**src/rtl/imem_load_pkg.sv**
```systemverilog
// Shared constants for the instruction-memory load path: FSM encoding and frame sizes.
// The pad wrapper and the testbench import the same package.
package imem_load_pkg;

  localparam int ADDR_WIDTH_DEF = 10;
  localparam int DATA_WIDTH_DEF = 40;
  localparam int ADDR_BYTES     = 2;
  localparam int DATA_BYTES_DEF = DATA_WIDTH_DEF / 8;
  localparam int SYNC_BITS      = 10;

  localparam logic [2:0] ST_IDLE    = 3'd0;
  localparam logic [2:0] ST_ADDR_HI = 3'd1;
  localparam logic [2:0] ST_ADDR_LO = 3'd2;
  localparam logic [2:0] ST_DATA    = 3'd3;
  localparam logic [2:0] ST_WRITE   = 3'd4;

  typedef enum logic [2:0] {
    S_IDLE    = ST_IDLE,
    S_ADDR_HI = ST_ADDR_HI,
    S_ADDR_LO = ST_ADDR_LO,
    S_DATA    = ST_DATA,
    S_WRITE   = ST_WRITE
  } load_state_e;

  function automatic logic [15:0] sat_inc16(input logic [15:0] v);
    return (v == 16'hFFFF) ? v : v + 16'd1;
  endfunction

endpackage

```
**src/rtl/imem_load_ctrl_if.sv**
```systemverilog
// Instruction-memory write port bundle driven by the load sequencer.
interface imem_load_ctrl_if #(
  parameter int ADDR_WIDTH = 10,
  parameter int DATA_WIDTH = 40
);
  logic [ADDR_WIDTH-1:0] imem_write_adr;
  logic [DATA_WIDTH-1:0] imem_in;
  logic                  imem_write_en;

  modport master (output imem_write_adr, output imem_in, output imem_write_en);
  modport slave  (input  imem_write_adr, input  imem_in, input  imem_write_en);
endinterface

```
**src/rtl/imem_load_ctrl_sync_2ff.sv**
```systemverilog
// Parameterised-width two-flop synchroniser for asynchronous pad inputs.
module sync_2ff #(
  parameter int WIDTH = 1
) (
  input  logic             clk_int,
  input  logic             reset_n,
  input  logic [WIDTH-1:0] d,
  output logic [WIDTH-1:0] q
);
  logic [WIDTH-1:0] meta;

  always_ff @(posedge clk_int or negedge reset_n) begin
    if (!reset_n) begin
      meta <= '0;
      q    <= '0;
    end else begin
      meta <= d;
      q    <= meta;
    end
  end
endmodule

```
**src/rtl/imem_load_ctrl.sv**
```systemverilog
// MEMLOAD sequencer: synchronises the pad byte interface, assembles address/data
// frames and issues single-cycle imem writes with optional auto-increment bursts.
//
// state    | meaning
// IDLE     | not in MEMLOAD mode, outputs hold
// ADDR_HI  | waiting for address high byte (only low bits used)
// ADDR_LO  | waiting for address low byte
// DATA     | shifting in data bytes, MSB first
// WRITE    | one-cycle write pulse, then burst or new header
module imem_load_ctrl
  import imem_load_pkg::*;
#(
  parameter int ADDR_WIDTH = ADDR_WIDTH_DEF,
  parameter int DATA_WIDTH = DATA_WIDTH_DEF,
  parameter int DATA_BYTES = DATA_WIDTH / 8
) (
  input  logic              clk_int,
  input  logic              reset_n,
  input  logic              mode_memload,
  input  logic              byte_clk,
  input  logic              byte_stream,
  input  logic [7:0]        byte_in,
  imem_load_ctrl_if.master  imem,
  output logic              load_busy,
  output logic              load_error,
  output logic              addr_wrapped,
  output logic [15:0]       word_count
);
  localparam int CNT_W = $clog2(DATA_BYTES + 1);

  logic [SYNC_BITS-1:0]  sync_q;
  logic                  bclk_s;
  logic                  stream_s;
  logic [7:0]            byte_s;
  logic                  bclk_d;
  logic                  byte_stb;

  load_state_e           state_q, state_nxt;
  logic [ADDR_WIDTH-1:0] addr_q;
  logic [DATA_WIDTH-1:0] data_sr;
  logic [CNT_W-1:0]      byte_cnt;
  logic                  in_burst_q;
  logic [ADDR_WIDTH-1:0] wr_adr_q;
  logic [DATA_WIDTH-1:0] wr_data_q;

  logic clr_sticky, set_err, cap_hi, cap_lo, cap_data, load_word, do_write, do_inc;

  sync_2ff #(.WIDTH(SYNC_BITS)) u_sync (
    .clk_int (clk_int),
    .reset_n (reset_n),
    .d       ({byte_clk, byte_stream, byte_in}),
    .q       (sync_q)
  );

  assign bclk_s   = sync_q[9];
  assign stream_s = sync_q[8];
  assign byte_s   = sync_q[7:0];

  // One strobe per rising edge regardless of how long byte_clk stays high.
  assign byte_stb = bclk_s & ~bclk_d & mode_memload;

  always_comb begin
    state_nxt  = state_q;
    clr_sticky = 1'b0;
    set_err    = 1'b0;
    cap_hi     = 1'b0;
    cap_lo     = 1'b0;
    cap_data   = 1'b0;
    load_word  = 1'b0;
    do_write   = 1'b0;
    do_inc     = 1'b0;
    case (state_q)
      S_IDLE: begin
        if (mode_memload) begin
          state_nxt  = S_ADDR_HI;
          clr_sticky = 1'b1;
        end
      end
      S_ADDR_HI: begin
        if (!mode_memload) begin
          state_nxt = S_IDLE;
          set_err   = in_burst_q;
        end else if (byte_stb) begin
          cap_hi    = 1'b1;
          state_nxt = S_ADDR_LO;
        end
      end
      S_ADDR_LO: begin
        if (!mode_memload) begin
          state_nxt = S_IDLE;
          set_err   = 1'b1;
        end else if (byte_stb) begin
          cap_lo    = 1'b1;
          state_nxt = S_DATA;
        end
      end
      S_DATA: begin
        if (!mode_memload) begin
          state_nxt = S_IDLE;
          set_err   = 1'b1;
        end else if (byte_stb) begin
          cap_data = 1'b1;
          if (byte_cnt == CNT_W'(DATA_BYTES - 1)) begin
            load_word = 1'b1;
            state_nxt = S_WRITE;
          end
        end
      end
      S_WRITE: begin
        do_write = 1'b1;
        if (!mode_memload) begin
          state_nxt = S_IDLE;
        end else if (stream_s) begin
          do_inc    = 1'b1;
          state_nxt = S_DATA;
        end else begin
          state_nxt = S_ADDR_HI;
        end
      end
      default: state_nxt = S_IDLE;
    endcase
  end

  always_ff @(posedge clk_int or negedge reset_n) begin
    if (!reset_n) begin
      state_q      <= S_IDLE;
      bclk_d       <= 1'b0;
      addr_q       <= '0;
      data_sr      <= '0;
      byte_cnt     <= '0;
      in_burst_q   <= 1'b0;
      wr_adr_q     <= '0;
      wr_data_q    <= '0;
      load_error   <= 1'b0;
      addr_wrapped <= 1'b0;
      word_count   <= '0;
    end else begin
      state_q <= state_nxt;
      bclk_d  <= bclk_s;

      if (clr_sticky) begin
        load_error   <= 1'b0;
        addr_wrapped <= 1'b0;
        word_count   <= '0;
      end
      if (set_err)
        load_error <= 1'b1;

      if (cap_hi)
        addr_q[ADDR_WIDTH-1:8] <= byte_s[ADDR_WIDTH-9:0];
      if (cap_lo)
        addr_q[7:0] <= byte_s;

      if (cap_lo || do_write)
        byte_cnt <= '0;
      else if (cap_data)
        byte_cnt <= byte_cnt + CNT_W'(1);

      if (cap_data)
        data_sr <= DATA_WIDTH'({data_sr, byte_s});

      // Output copies only change on a completed word, so the write port is
      // steady across the pulse and the following burst address bump.
      if (load_word) begin
        wr_adr_q  <= addr_q;
        wr_data_q <= DATA_WIDTH'({data_sr, byte_s});
      end

      if (do_write)
        word_count <= sat_inc16(word_count);

      if (do_inc) begin
        addr_q <= addr_q + ADDR_WIDTH'(1);
        if (&addr_q)
          addr_wrapped <= 1'b1;
      end

      if (state_q == S_IDLE || cap_hi)
        in_burst_q <= 1'b0;
      else if (do_inc)
        in_burst_q <= 1'b1;
    end
  end

  assign imem.imem_write_adr = wr_adr_q;
  assign imem.imem_in        = wr_data_q;
  assign imem.imem_write_en  = (state_q == S_WRITE);
  assign load_busy           = (state_q != S_IDLE);

endmodule

```
**src/flat_wrapper.sv**
```systemverilog
// flat-port wrapper written by rule: the top's interface ports become plain ports
module imem_load_ctrl_flat import imem_load_pkg::*;
#(
  parameter int ADDR_WIDTH = ADDR_WIDTH_DEF,
  parameter int DATA_WIDTH = DATA_WIDTH_DEF,
  parameter int DATA_BYTES = DATA_WIDTH / 8
)
  (clk_int, reset_n, mode_memload, byte_clk, byte_stream, byte_in, load_busy, load_error, addr_wrapped, word_count, imem_imem_write_adr, imem_imem_in, imem_imem_write_en);
  imem_load_ctrl_if #(.ADDR_WIDTH(ADDR_WIDTH), .DATA_WIDTH(DATA_WIDTH)) imem_i ();
  input  logic clk_int;
  input  logic reset_n;
  input  logic mode_memload;
  input  logic byte_clk;
  input  logic byte_stream;
  input  logic [7:0] byte_in;
  output logic load_busy;
  output logic load_error;
  output logic addr_wrapped;
  output logic [15:0] word_count;
  output wire logic [$bits(imem_i.imem_write_adr)-1:0] imem_imem_write_adr;
  output wire logic [$bits(imem_i.imem_in)-1:0] imem_imem_in;
  output wire logic [$bits(imem_i.imem_write_en)-1:0] imem_imem_write_en;
  assign imem_imem_write_adr = imem_i.imem_write_adr;
  assign imem_imem_in = imem_i.imem_in;
  assign imem_imem_write_en = imem_i.imem_write_en;
  imem_load_ctrl #(.ADDR_WIDTH(ADDR_WIDTH), .DATA_WIDTH(DATA_WIDTH), .DATA_BYTES(DATA_BYTES)) u_core (.clk_int(clk_int), .reset_n(reset_n), .mode_memload(mode_memload), .byte_clk(byte_clk), .byte_stream(byte_stream), .byte_in(byte_in), .imem(imem_i), .load_busy(load_busy), .load_error(load_error), .addr_wrapped(addr_wrapped), .word_count(word_count));
endmodule
```
**config.mk**
```make
export PLATFORM = asap7
export DESIGN_NAME = imem_load_ctrl_flat
export DESIGN_NICKNAME = d
export VERILOG_FILES = /design/src/rtl/imem_load_pkg.sv /design/src/rtl/imem_load_ctrl_if.sv /design/src/rtl/imem_load_ctrl_sync_2ff.sv /design/src/rtl/imem_load_ctrl.sv /design/src/flat_wrapper.sv
export SDC_FILE = /design/constraint.sdc
export NUM_CORES = 1
export LEC_CHECK = 0
export ABC_AREA = 0
export BUFFER_PORTS_ARGS = -buffer_cell BUFx2_ASAP7_75t_R
export CORE_ASPECT_RATIO = 1.5
export CORE_MARGIN = 0.75
export CORE_UTILIZATION = 65
export CORNER = TC
export CTS_BUF_LIST = BUFx4_ASAP7_75t_R BUFx8_ASAP7_75t_R
export DETAILED_ROUTE_END_ITERATION = 12
export PLACE_DENSITY = 0.89
export SETUP_SLACK_MARGIN = 10.0
export SKIP_LAST_GASP = 1
export SYNTH_ARGS = -nofsm -noshare
export SYNTH_HDL_FRONTEND = slang
export SYNTH_SLANG_ARGS = --single-unit
```
**constraint.sdc**
```tcl
# times in ps, capacitances in fF
create_clock -name clk_int -period 480 [get_ports clk_int]
set_input_delay 120 -clock clk_int [delete_from_list [all_inputs] [get_ports clk_int]]
set_output_delay 120 -clock clk_int [all_outputs]
set_load 3 [all_outputs]
```
---- After elaboration in Yosys (flattened, before gate mapping) ----
Cells that the tools add are included.
storage, ports and cells
  bits of input ports ..................... 13
  word-level logic and storage cells ...... 90
  flip-flop bits (word level) ............. 138
cells by class
  bitwise operators ....................... 3
  $add $sub $neg .......................... 3
  mux-type cells .......................... 44
  eq/ne operators ......................... 12
  reductions and logical operators ........ 14
operators by type and width
  operator                 count
  $mux W16                 3
  $mux W3                  11
  $mux W1                  24
  $add A16 B1 Y16 const B  1
  $eq A16 B16 Y1 const B   1
  $pmux W3 S5              1
  $ne A3 B2 Y1 const B     4
  $reduce_bool A2 Y1       6
  $add A10 B1 Y10 const B  1
  $mux W10                 1
  $reduce_and A10 Y1       1
  $mux W8                  1
  $eq A3 B2 Y1 const B     2
  $eq A3 B3 Y1 const B     2
  $reduce_and A5 Y1        1
  $mux W2                  2
  $ne A2 B2 Y1 const B     2
  $add A3 B1 Y3 const B    1
  $eq A3 B1 Y1 const B     1
  $logic_not A3 Y1         1
  $reduce_bool A3 Y1       1
  $and A1 B1 Y1            2
  $logic_or A1 B1 Y1       2
  $pmux W1 S2              1
  3 further kinds          3

---- Depth between registers and ports, before layout ----
Gate-level depths: netlist of run 1.
  word-level depth ........................ 8
  gate-level depth with buffers ........... 9

---- Hierarchy ----
A second synthesis of run 1 with hierarchy kept.
second synthesis, totals
  cells, all modules ...................... 588
  area total of the unflattened synthesis .. 91.504 um^2
by module, submodules not included
  module          cells each  instances  area an instance (um^2)  seq. area each (um^2)
  imem_load_ctrl  547         1          82.421                   44.731
  sync_2ff        41          1          9.083                    7.582

---- Least setup slack after synthesis of run 1 ----
OpenSTA, ideal clock, no wires.
  kind .................................... input -> register
  from .................................... input mode_memload
  to ...................................... register u_core.wr_data_q[0], in the netlist u_core.imem.imem_in[0]
  setup slack ............................. 151.9 ps
  buffers on the path ..................... 4
  library setup time ...................... 18.9 ps
  arrival ................................. 309.3 ps
  cell stages on the path ................. 7
  cells stage by stage .................... BUFx3 -> AND4x1 -> BUFx6f -> AND5x2 -> BUFx12f -> BUFx6f -> OA21x2
between the ends
  longest elaborated chain between the ends .. 4
RTL lines
  item                  RTL line               RTL
  from (decl)           flat_wrapper.sv:12     input logic mode_memload;
  $and A1 B1 Y1         imem_load_ctrl.sv:60   assign byte_stb = bclk_s & ~bclk_d & mode_memload;
  $mux W1               imem_load_ctrl.sv:101  end else if (byte_stb) begin
  $mux W1 (*)           imem_load_ctrl.sv:98   if (!mode_memload) begin
  $mux W1 (*)           imem_load_ctrl.sv:72   case (state_q)
  to (signal assigned)  imem_load_ctrl.sv:166  wr_data_q <= DATA_WIDTH'({data_sr, byte_s});
  to (decl)             imem_load_ctrl.sv:44   logic [DATA_WIDTH-1:0] wr_data_q;
Every way passes the cells marked *; elsewhere a longest branch is shown, timed or not.
A chain may end at the register's enable or synchronous reset.

---- Worst setup path after layout of run 1 ----
  from .................................... register u_core.state_q[1]
  to ...................................... output imem_imem_write_en
between the ends
  longest elaborated chain between the ends .. 1
RTL lines
  item                    RTL line               RTL
  from (decl)             imem_load_ctrl.sv:38   load_state_e state_q, state_nxt;
  from (signal assigned)  imem_load_ctrl.sv:138  state_q <= state_nxt;
  $eq A3 B3 Y1            imem_load_ctrl.sv:187  assign imem.imem_write_en = (state_q == S_WRITE);
  to (decl)               flat_wrapper.sv:22     output wire logic [$bits(imem_i.imem_write_en)-1:0] imem_imem_write_en;
Every way passes these cells.

==> run summary, run 1 <==
Max IR drop VDD -> 2770 uV
Netlist cell types -> 35
TritonCTS clock tree -> done
layout cell share with drive strength beyond 1 -> 26.5%
1st-iter DRT viols -> 151
largest area contributor in the synthesized netlist -> DFFASRHQNx1
Crit-path slowest cell -> DFFASRHQNx1
WP depth -> 5
I/O pin cnt -> 83
Clock Tree Root -> BUFx4
placed instance area -> 105 sq um
CP Buf/Inv Count -> 3
wire per inst -> 1.74 microns
Final nets -> 825
reg2reg end -> u_core.imem.imem_in[22]$_DFFE_PN0P_
Worst Path Required -> 360 ps
clock sink count -> 138
All-Layer GR Usage -> 11.4%
Fin. Hold Viols -> 0
Tcrit/Tclk final -> 90.3%
M3 routed WL -> 926 microns
Post-DP HPWL -> 1170 microns
number of hold buffers added after cts -> 0
unrepaired setup endpoints after global routing -> no
Critical Path Max Stage Delay -> 56 ps
Netlist Area Pre-Place -> 92.9 sq um
kind of critical path -> reg2out
top post-synthesis cells by area -> DFFASRHQNx1 (56%), OA21x2 (7.9%), NAND2x1 (6.3%), INVx1 (5.0%), AOI21x1 (3.4%)
post-route ant nets -> 0
core area -> 142 sq um
Power Density -> 6760 mW/mm^2
CTS buffer count -> 17
CP startpoint -> u_core.state_q[1]$_DFFE_PN0P_
DRC Markers -> 0
clk buf depth -> 2
Worst Path Max Fanout -> 16
largest net degree at the start of global routing -> 100
Data arrival, critical path -> 313 ps
Synth Register Bits -> 138
GRT Residual Overflow -> 0
Die ar. -> 182 sq um
critical path endpoint category -> output pin
vias per cell -> 6.50
standard-cell rows -> 54
startpoint type of the worst setup path -> flop
design area -> 110 sq um
RePlAce Congestion -> 0.566
MaxCap Viol Count -> 0
Setup violations, final -> 0
Rel. slew slack -> 30.2%
WL M2 -> 499 microns
fin crit period -> 433 ps
RR Startpoint -> u_core.u_sync.q[9]$_DFF_PN0_
status -> finished, final reports clean
via count -> 6066
chip width -> 11.3 microns
Initial Util -> 65.5%
Worst-path clk slew -> 19 ps
Async SR Flop Fraction -> 100%
Port Buffers -> 82
Worst Tran Pin Value -> 223 ps
Die Y -> 16.1 microns
family with the most delay on the worst path -> buffers and inverters
critical path endpoint -> imem_imem_write_en
clk_skew -> 5.59 ps
number of global-route vias before repair -> 5754
H-tree Lvls -> 4
Hold Crit Class -> in2reg
final max-slew violation count -> 0
CP cell instances -> BUFx3 > NAND2x1 > OR2x2 > INVx2 > BUFx2
M4 wire len -> 148 microns
top-area cell type share of the netlist area -> 56.3%
share of the yosys chip area belonging to registers -> 56.3%
most frequent cells in the layout -> DFFASRHQNx1 (138), TIEHIx1 (138), INVx1 (106), BUFx2 (81), OA21x2 (72)
TNS Setup -> 0 ps
Static Leakage -> 0.0826 uW
reg2reg setup slack -> 127 ps
worst reg2reg path depth -> 5
Syn Inst Count -> 593
first-pass GRT wire length -> 2670 microns
Avg Inst Size Synth -> 0.157 sq um
Pre-antenna DRT Iters -> 4
Routed Wire Length -> 1620 microns
Yosys Warn Count -> 1
n_diodes -> 0
clock latency at the later pin of the worst-skew pair -> 80 ps
synth-to-layout area growth -> 18.2%
Top FF cell, synth -> DFFASRHQNx1
FMAX -> 2.31 GHz
==> worst register-to-register path, stage by stage (launching register included) <==
cell and delay [ps]:
DFFASRHQNx1 67, INVx1 23, AND2x2 61, AND5x2 98, BUFx6f 47, OA21x2 37
==> report_power, final <==
part	internal, uW	switching [uW]	leakage (uW)
sequential	285	43.1	0.0226
clock	136	139	0.00552
combinational	63.0	76.0	0.0544
total	484	258	0.0826
==> cell usage after synthesis, drive strengths merged, types with 5 or more instances <==
| cell type | number |
|---|---|
| OR4 | 12 |
| NOR2 | 9 |
| DFFASRHQN | 138 |
| BUF | 31 |
| AO22 | 6 |
| OA21 | 72 |
| AOI21 | 27 |
| OR2 | 5 |
| OAI21 | 13 |
| AO32 | 7 |
| OR3 | 17 |
| AND3 | 33 |
| AO21 | 21 |
| INV | 109 |
| NAND2 | 67 |
==> logic make-up (layout without fill, tap and decap cells) <==
group                  count (synthesis)  in the layout  synth area share, %
buffers and inverters                140            235                 9.62
flip-flops                           138            138                 56.3
XOR/XNOR                               2              2                0.345
other                                  1            138               0.0471
AO/OA/AOI/OAI                        158            158                 18.6
AND/OR/NAND/NOR                      154            154                 15.1
==> per-layer routing <==
metal	track usage [%]	part of all wire (%)	up-vias
M7	0	0	-
M6	0	0	0
M5	3.36	2.9	0
M4	3.38	9.1	62
M3	24.9	57	418
M2	24.0	31	3353
M1	-	-	2233
==> flip-flops by register name, indices dropped and copies added, names as in the netlist, 10 cells and up <==
register,flops
u_core.data_sr,32
u_core.word_count,16
u_core.imem.imem_write_adr,10
u_core.u_sync.q,10
u_core.u_sync.meta,10
u_core.addr_q,10
u_core.imem.imem_in,40
==> through the flow <==
| step | total power (uW) | cells | setup WS (ps) | util [%] | hold slack [ps] |
|---|---|---|---|---|---|
| global placement | 460 | 896 | 106 | 74.0 | 46.8 |
| global route | 762 | 933 | 36.5 | 77.5 | 34.6 |
| finish | 742 | 933 | 46.7 | 77.5 | 40.8 |
| detailed placement | 463 | 896 | 103 | 74.0 | 47.2 |
| floorplan | 443 | 730 | 152 | - | 46.6 |
| CTS | 734 | 928 | 16.3 | 77.2 | 40.1 |
==> cell type report <==
cell class | instances | area, sq um
flip-flops and latches | 138 | 52.3
fillers | 669 | 31.9
multi-input cells | 314 | 31.6
repair buffers | 94 | 7.41
tie cells | 138 | 6.04
inverters | 109 | 4.83
well taps | 108 | 3.15
clock buffers | 18 | 3.08
clock inverters | 14 | 1.39
==> worst min-delay path by stage <==
stage,from,end,slack [ps],cells past startpoint
detailed placement,u_core.u_sync.meta[6]$_DFF_PN0_,u_core.u_sync.q[6]$_DFF_PN0_,47,1
global route,byte_in[4],u_core.u_sync.meta[4]$_DFF_PN0_,35,1
global placement,u_core.u_sync.meta[4]$_DFF_PN0_,u_core.u_sync.q[4]$_DFF_PN0_,47,1
CTS,byte_in[3],u_core.u_sync.meta[3]$_DFF_PN0_,40,1
finish,byte_in[3],u_core.u_sync.meta[3]$_DFF_PN0_,41,1
floorplan,u_core.u_sync.meta[0]$_DFF_PN0_,u_core.u_sync.q[0]$_DFF_PN0_,47,1
==> timing repair <==
| item | in CTS | in global routing |
|---|---|---|
| endpoints found under the hold margin | 0 | 0 |
| setup buffers | 0 | 5 |
| gates resized for setup | 0 | 0 |
| setup endpoints to repair | 0 | 1 |
No activity file was read; power rests on OpenSTA's default activity.
==> run 2: changes to the inputs <==
CORE_UTILIZATION = 55   (was 65)
PLACE_DENSITY = 0.77   (was 0.89)
SYNTH_HIERARCHICAL = 1   (was default)
SYNTH_MINIMUM_KEEP_SIZE = 0   (was default)
==> run summary, run 2 <==
status -> finished, final reports clean
largest net degree at the start of global routing -> 92 (-8.0%)
critical path endpoint category -> output pin
Power Density -> 6140 mW/mm^2 (-9.2%)
Hold Crit Class -> in2reg
n_diodes -> 0 (unchanged)
# fillers -> 858 (+28%)
I/O pin cnt -> 83 (unchanged)
Routed Wire Length -> 1650 microns (+2.0%)
clk_skew -> 5.41 ps (-0.171 ps)
final worst slack -> 31.0 ps (-15.6 ps)
vias per cell -> 6.49 (-0.24%)
clk buf depth -> 2 (unchanged)
largest area contributor in the synthesized netlist -> DFFASRHQNx1
clock sink count -> 138 (unchanged)
worst reg2reg path depth -> 5 (unchanged)
clock latency at the later pin of the worst-skew pair -> 78 ps (about the same)
Pre-antenna DRT Iters -> 3 (-1)
via count -> 6032 (-0.56%)
Min-Delay Endpoint -> u_core/u_sync/meta[5]$_DFF_PN0_
Worst Path Required -> 360 ps (about the same)
core area -> 164 sq um (+16%)
Clock Tree Root -> BUFx4
TNS Setup -> 0 ps (unchanged)
Tcrit/Tclk final -> 93.5% (+3.3 points)
Setup violations, final -> 0 (unchanged)
1st-iter DRT viols -> 164 (+8.6%)
FMAX -> 2.23 GHz (-3.5%)
number of hold buffers added after cts -> 0 (unchanged)
Avg Inst Size Synth -> 0.156 sq um (-0.65%)
RR Startpoint -> u_core/state_q[2]$_DFFE_PN0P_
chip width -> 12.0 microns (+6.8%)
CTS buffer count -> 17 (unchanged)
Fin. Hold Viols -> 0 (unchanged)
Static Leakage -> 0.0849 uW (+2.8%)
CP cell instances -> INVx1 > NAND2x1 > INVx6 > BUFx2
All-Layer GR Usage -> 10.1% (-1.3 points)
TritonCTS clock tree -> done
first-pass GRT wire length -> 2770 microns (+3.8%)
Critical Path Max Stage Delay -> 86 ps (+30 ps)
kind of critical path -> reg2out
Netlist Area Pre-Place -> 91.5 sq um (-1.5%)
DRC Markers -> 0 (unchanged)
final max-slew violation count -> 0 (unchanged)
final core utilization -> 66.8% (-11 points)
Worst-path clk slew -> 17 ps (about the same)
hold path startpoint -> byte_in[5]
unrepaired setup endpoints after global routing -> no
Largest register FFs -> 40 (unchanged)
most common cell in the netlist -> DFFASRHQNx1
Port Buffers -> 82 (unchanged)
fin crit period -> 449 ps (+15.6 ps)
layout cell share with drive strength beyond 1 -> 27.3% (+0.73 points)
Initial Util -> 55.8% (-9.8 points)
top post-synthesis cells by area -> DFFASRHQNx1 (57%), AOI21x1 (7.5%), AND3x1 (5.0%), INVx1 (4.4%), AO21x1 (4.2%)
Synth Register Bits -> 138 (unchanged)
most frequent cells in the layout -> DFFASRHQNx1 (138), TIEHIx1 (138), INVx1 (93), BUFx2 (81), AOI21x1 (59)
Die ar. -> 208 sq um (+15%)
most instantiated cells after synthesis -> DFFASRHQNx1 (138), INVx1 (93), AOI21x1 (59), AND3x1 (52), AO21x1 (44)
Netlist cell types -> 38 (+8.6%)
wire per inst -> 1.78 microns (+2.3%)
Crit-path slowest cell -> DFFASRHQNx1
GRT Residual Overflow -> 0 (unchanged)
reg2reg setup slack -> 76 ps (-51 ps)
hold path depth -> 1 (unchanged)
number of global-route vias before repair -> 5892 (+2.4%)
Die Y -> 17.3 microns (+7.2%)
synth-to-layout area growth -> 19.8%
post-route ant nets -> 0 (unchanged)
Syn Inst Count -> 588 (-0.84%)
Post-CTS Repair Setup Buffers -> 0 (unchanged)
top-area cell type share of the netlist area -> 57.2% (+0.85 points)
standard-cell rows -> 58 (+7.4%)
startpoint type of the worst setup path -> flop
reg2reg end -> u_core/addr_q[6]$_DFFE_PN0P_
Post-DP HPWL -> 1190 microns (+1.5%)
Async SR Flop Fraction -> 100% (unchanged)
post-cts gate resize count -> 0 (unchanged)
Worst Path Max Fanout -> 14 (-2)
Worst Tran Pin Value -> 203 ps (-19.9 ps)
share of the yosys chip area belonging to registers -> 57.2% (+0.85 points)
RePlAce Congestion -> 0.570 (+0.87%)
MaxCap Viol Count -> 0 (unchanged)
Max IR drop VDD -> 2750 uV (-0.90%)
Data arrival, critical path -> 329 ps (+16 ps)
Rel. slew slack -> 36.5% (+6.2 points)
Top FF cell, synth -> DFFASRHQNx1
Final nets -> 814 (-1.3%)
Placement Setup Slack -> 88.6 ps (-14.3 ps)
H-tree Lvls -> 4 (unchanged)
Yosys Warn Count -> 34 (+33)
## run 2: worst max path at each step
stage	end	startpoint	slack (ps)	cells after the start
6_report	imem_imem_write_en	u_core/state_q[2]$_DFFE_PN0P_	31	4
5_1_grt	imem_imem_write_en	u_core/state_q[2]$_DFFE_PN0P_	20	4
4_1_cts	imem_imem_write_en	u_core/state_q[2]$_DFFE_PN0P_	34	4
3_5_place_dp	u_core/addr_q[2]$_DFFE_PN0P_	u_core/state_q[2]$_DFFE_PN0P_	89	5
3_3_place_gp	u_core/addr_q[6]$_DFFE_PN0P_	u_core/state_q[2]$_DFFE_PN0P_	101	5
2_1_floorplan	u_core/word_count[7]$_DFFE_PN0P_	u_core/word_count[0]$_DFFE_PN0P_	165	6
## run 2: where the power goes
group	total [uW]	leakage [uW]	internal [uW]	switching, uW
clock network	278	0.00564	140	139
registers	321	0.0246	294	27.1
logic	73.3	0.0546	30.7	42.6
total	673	0.0849	465	208
## run 2: final cells by class
type | count | area [sq um] | area share, %
Inverter | 114 | 5.64 | 5.15
Clock inverter | 13 | 1.36 | 1.24
Timing Repair Buffer | 91 | 6.85 | 6.25
Clock buffer | 19 | 3.18 | 2.90
Tap cell | 116 | 3.38 | 3.08
Tie cell | 138 | 6.04 | 5.50
Sequential cell | 138 | 52.3 | 47.7
Multi-Input combinational cell | 301 | 30.9 | 28.2
## run 2: kinds of logic (layout without fill, tap and decap cells)
family,Yosys count,count (layout),share of synthesized area [%]
compound gates,152,152,18.1
xor+xnor,8,8,1.40
buf+inv,147,237,8.97
flops,138,138,57.2
other cells,2,138,0.0956
simple gates,141,141,14.2
## run 2: worst max-delay path: cells and delay by family (launching register included)
family,cells,cell delay (ps)
buffers and inverters,3,109
flip-flops,1,86
AND/OR/NAND/NOR,1,53
## run 2: stage by stage
stage	std cells	cell area (sq um)	power (uW)	hold WS, ps
finish	930	110	673	41.9
global route	930	110	691	36.5
CTS	930	110	673	40.3
detailed placement	898	105	400	52.0
global placement	898	105	397	51.5
floorplan	724	97.5	382	51.4
## run 2: per-layer routing
metal	global-route usage (%)	up-vias	wire length, microns
M1	-	2221	-
M2	20.3	3416	531
M3	23.1	332	956
M4	2.70	63	115
M5	2.92	0	50
M6	0	0	0
M7	0	-	0
==> run 3: changes to the inputs <==
CTS_BUF_LIST = default   (was BUFx4_ASAP7_75t_R BUFx8_ASAP7_75t_R)
==> run summary, run 3 (synthesis results as in run 2) <==
startpoint type of the worst setup path -> flop
Placement Setup Slack -> 88.6 ps (unchanged)
largest net degree at the start of global routing -> 92 (unchanged)
Die ar. -> 208 sq um (unchanged)
MaxCap Viol Count -> 0 (unchanged)
status -> finished, final reports clean
number of hold buffers added after cts -> 0 (unchanged)
synth-to-layout area growth -> 20.6%
TNS Setup -> 0 ps (unchanged)
family with the most delay on the worst path -> buffers and inverters
placed instance area -> 105 sq um (unchanged)
wire per inst -> 1.79 microns (+0.42%)
Routed Wire Length -> 1660 microns (+0.42%)
final max-slew violation count -> 0 (unchanged)
CP cell instances -> INVx1 > NAND2x1 > INVx6 > BUFx2
Worst-path clk slew -> 16 ps (-2 ps)
Post-DP HPWL -> 1190 microns (unchanged)
clock latency at the later pin of the worst-skew pair -> 84 ps (+6 ps)
Pre-antenna DRT Iters -> 4 (+1)
Static Leakage -> 0.0865 uW (+1.8%)
Critical Path Max Stage Delay -> 86 ps (about the same)
1st-iter DRT viols -> 201 (+23%)
clk_skew -> 5.84 ps (+0.427 ps)
core area -> 164 sq um (unchanged)
Port Buffers -> 82 (unchanged)
Setup violations, final -> 0 (unchanged)
I/O pin cnt -> 83 (unchanged)
Data arrival, critical path -> 336 ps (+7 ps)
most frequent cells in the layout -> DFFASRHQNx1 (138), TIEHIx1 (138), INVx1 (93), BUFx2 (82), AOI21x1 (59)
FMAX -> 2.19 GHz (-1.5%)
Worst Path Max Fanout -> 14 (unchanged)
Fin. Hold Viols -> 0 (unchanged)
Clock Tree Root -> BUFx4
Worst Tran Pin Value -> 209 ps (+6.12 ps)
kind of critical path -> reg2out
chip width -> 12.0 microns (unchanged)
Worst Path Required -> 360 ps (about the same)
via count -> 6073 (+0.68%)
Die Y -> 17.3 microns (unchanged)
clock sink count -> 138 (unchanged)
TritonCTS clock tree -> done
GRT Residual Overflow -> 0 (unchanged)
number of global-route vias before repair -> 5883 (-0.15%)
CTS buffer count -> 17 (unchanged)
first-pass GRT wire length -> 2790 microns (+0.72%)
critical path endpoint category -> output pin
final worst slack -> 24.3 ps (-6.70 ps)
CP Buf/Inv Count -> 3 (unchanged)
Max IR drop VDD -> 2880 uV (+4.6%)
Rel. slew slack -> 34.6% (-1.9 points)
H-tree Lvls -> 4 (unchanged)
layout cell share with drive strength beyond 1 -> 27.3% (unchanged)
Initial Util -> 55.8% (unchanged)
Tcrit/Tclk final -> 94.9% (+1.4 points)
clk buf depth -> 2 (unchanged)
Final nets -> 814 (unchanged)
Largest register FFs -> 40 (unchanged)
Crit-path slowest cell -> DFFASRHQNx1
DRC Markers -> 0 (unchanged)
design area -> 110 sq um (+0.66%)
unrepaired setup endpoints after global routing -> no
vias per cell -> 6.53 (+0.68%)
n_diodes -> 0 (unchanged)
standard-cell rows -> 58 (unchanged)
post-route ant nets -> 0 (unchanged)
post-cts gate resize count -> 0 (unchanged)
Power Density -> 6560 mW/mm^2 (+6.9%)
fin crit period -> 456 ps (+6.70 ps)
RePlAce Congestion -> 0.570 (unchanged)
Hold Crit Class -> in2reg
All-Layer GR Usage -> 10.2% (+0.076 points)
Post-CTS Repair Setup Buffers -> 0 (unchanged)
Final Hold Slack -> 37.3 ps (-4.58 ps)
-- run 3: cell count changes in the layout (fill, tap and decap cells not counted) --
cell    delta
BUFx10    +18
BUFx8     -16
INVx2      -2
BUFx2      +1
BUFx4      -1
-- run 3: layout make-up --
type | instances | area, sq um
clock buffers | 21 | 4.02
repair buffers | 91 | 6.85
fillers | 850 | 53.7
inverters | 114 | 5.64
multi-input cells | 301 | 30.9
tie cells | 138 | 6.04
flip-flops and latches | 138 | 52.3
well taps | 116 | 3.38
clock inverters | 11 | 1.24
-- run 3: where the power goes --
group,internal [uW],switching [uW],total (uW)
Clock,184,145,329
Combinational,30.7,42.7,73.4
Sequential,295,27.0,322
-- run 3: per-stage QoR --
stage          cells  power [uW]  util, %
2_1_floorplan    724         382        -
4_1_cts          930         725     67.3
3_5_place_dp     898         400     64.1
3_3_place_gp     898         397     64.1
6_report         930         724     67.3
5_1_grt          930         743     67.3
-- run 3: path summary, 6_finish.rpt --
path	startpoint	to	slack (ps)	cells after the start
hold reg to reg	u_core/u_sync/meta[0]$_DFF_PN0_	u_core/u_sync/q[0]$_DFF_PN0_	49	1
min in group asynchronous	reset_n	u_core/imem.imem_in[32]$_DFFE_PN0P_	58	1
max in group asynchronous	reset_n	u_core/u_sync/meta[7]$_DFF_PN0_	287	2
setup / recovery	u_core/state_q[2]$_DFFE_PN0P_	imem_imem_write_en	24	4
hold / removal	byte_in[5]	u_core/u_sync/meta[5]$_DFF_PN0_	37	1
setup reg to reg	u_core/state_q[2]$_DFFE_PN0P_	u_core/addr_q[2]$_DFFE_PN0P_	76	5
-- run 3: worst register-to-register path, stage by stage (launching register included) --
cell and delay (ps):
DFFASRHQNx1 87, INVx1 69, AND4x1 108, NOR2x1 66, OA21x2 36, AO221x1 31
-- run 3: metal layers --
metal	global-route usage (%)	wire length (microns)	up-vias
M7	0	0	-
M5	3.27	54	0
M3	23.2	952	364
M4	2.59	121	67
M2	20.4	533	3421
M6	0	0	0
M1	-	-	2221
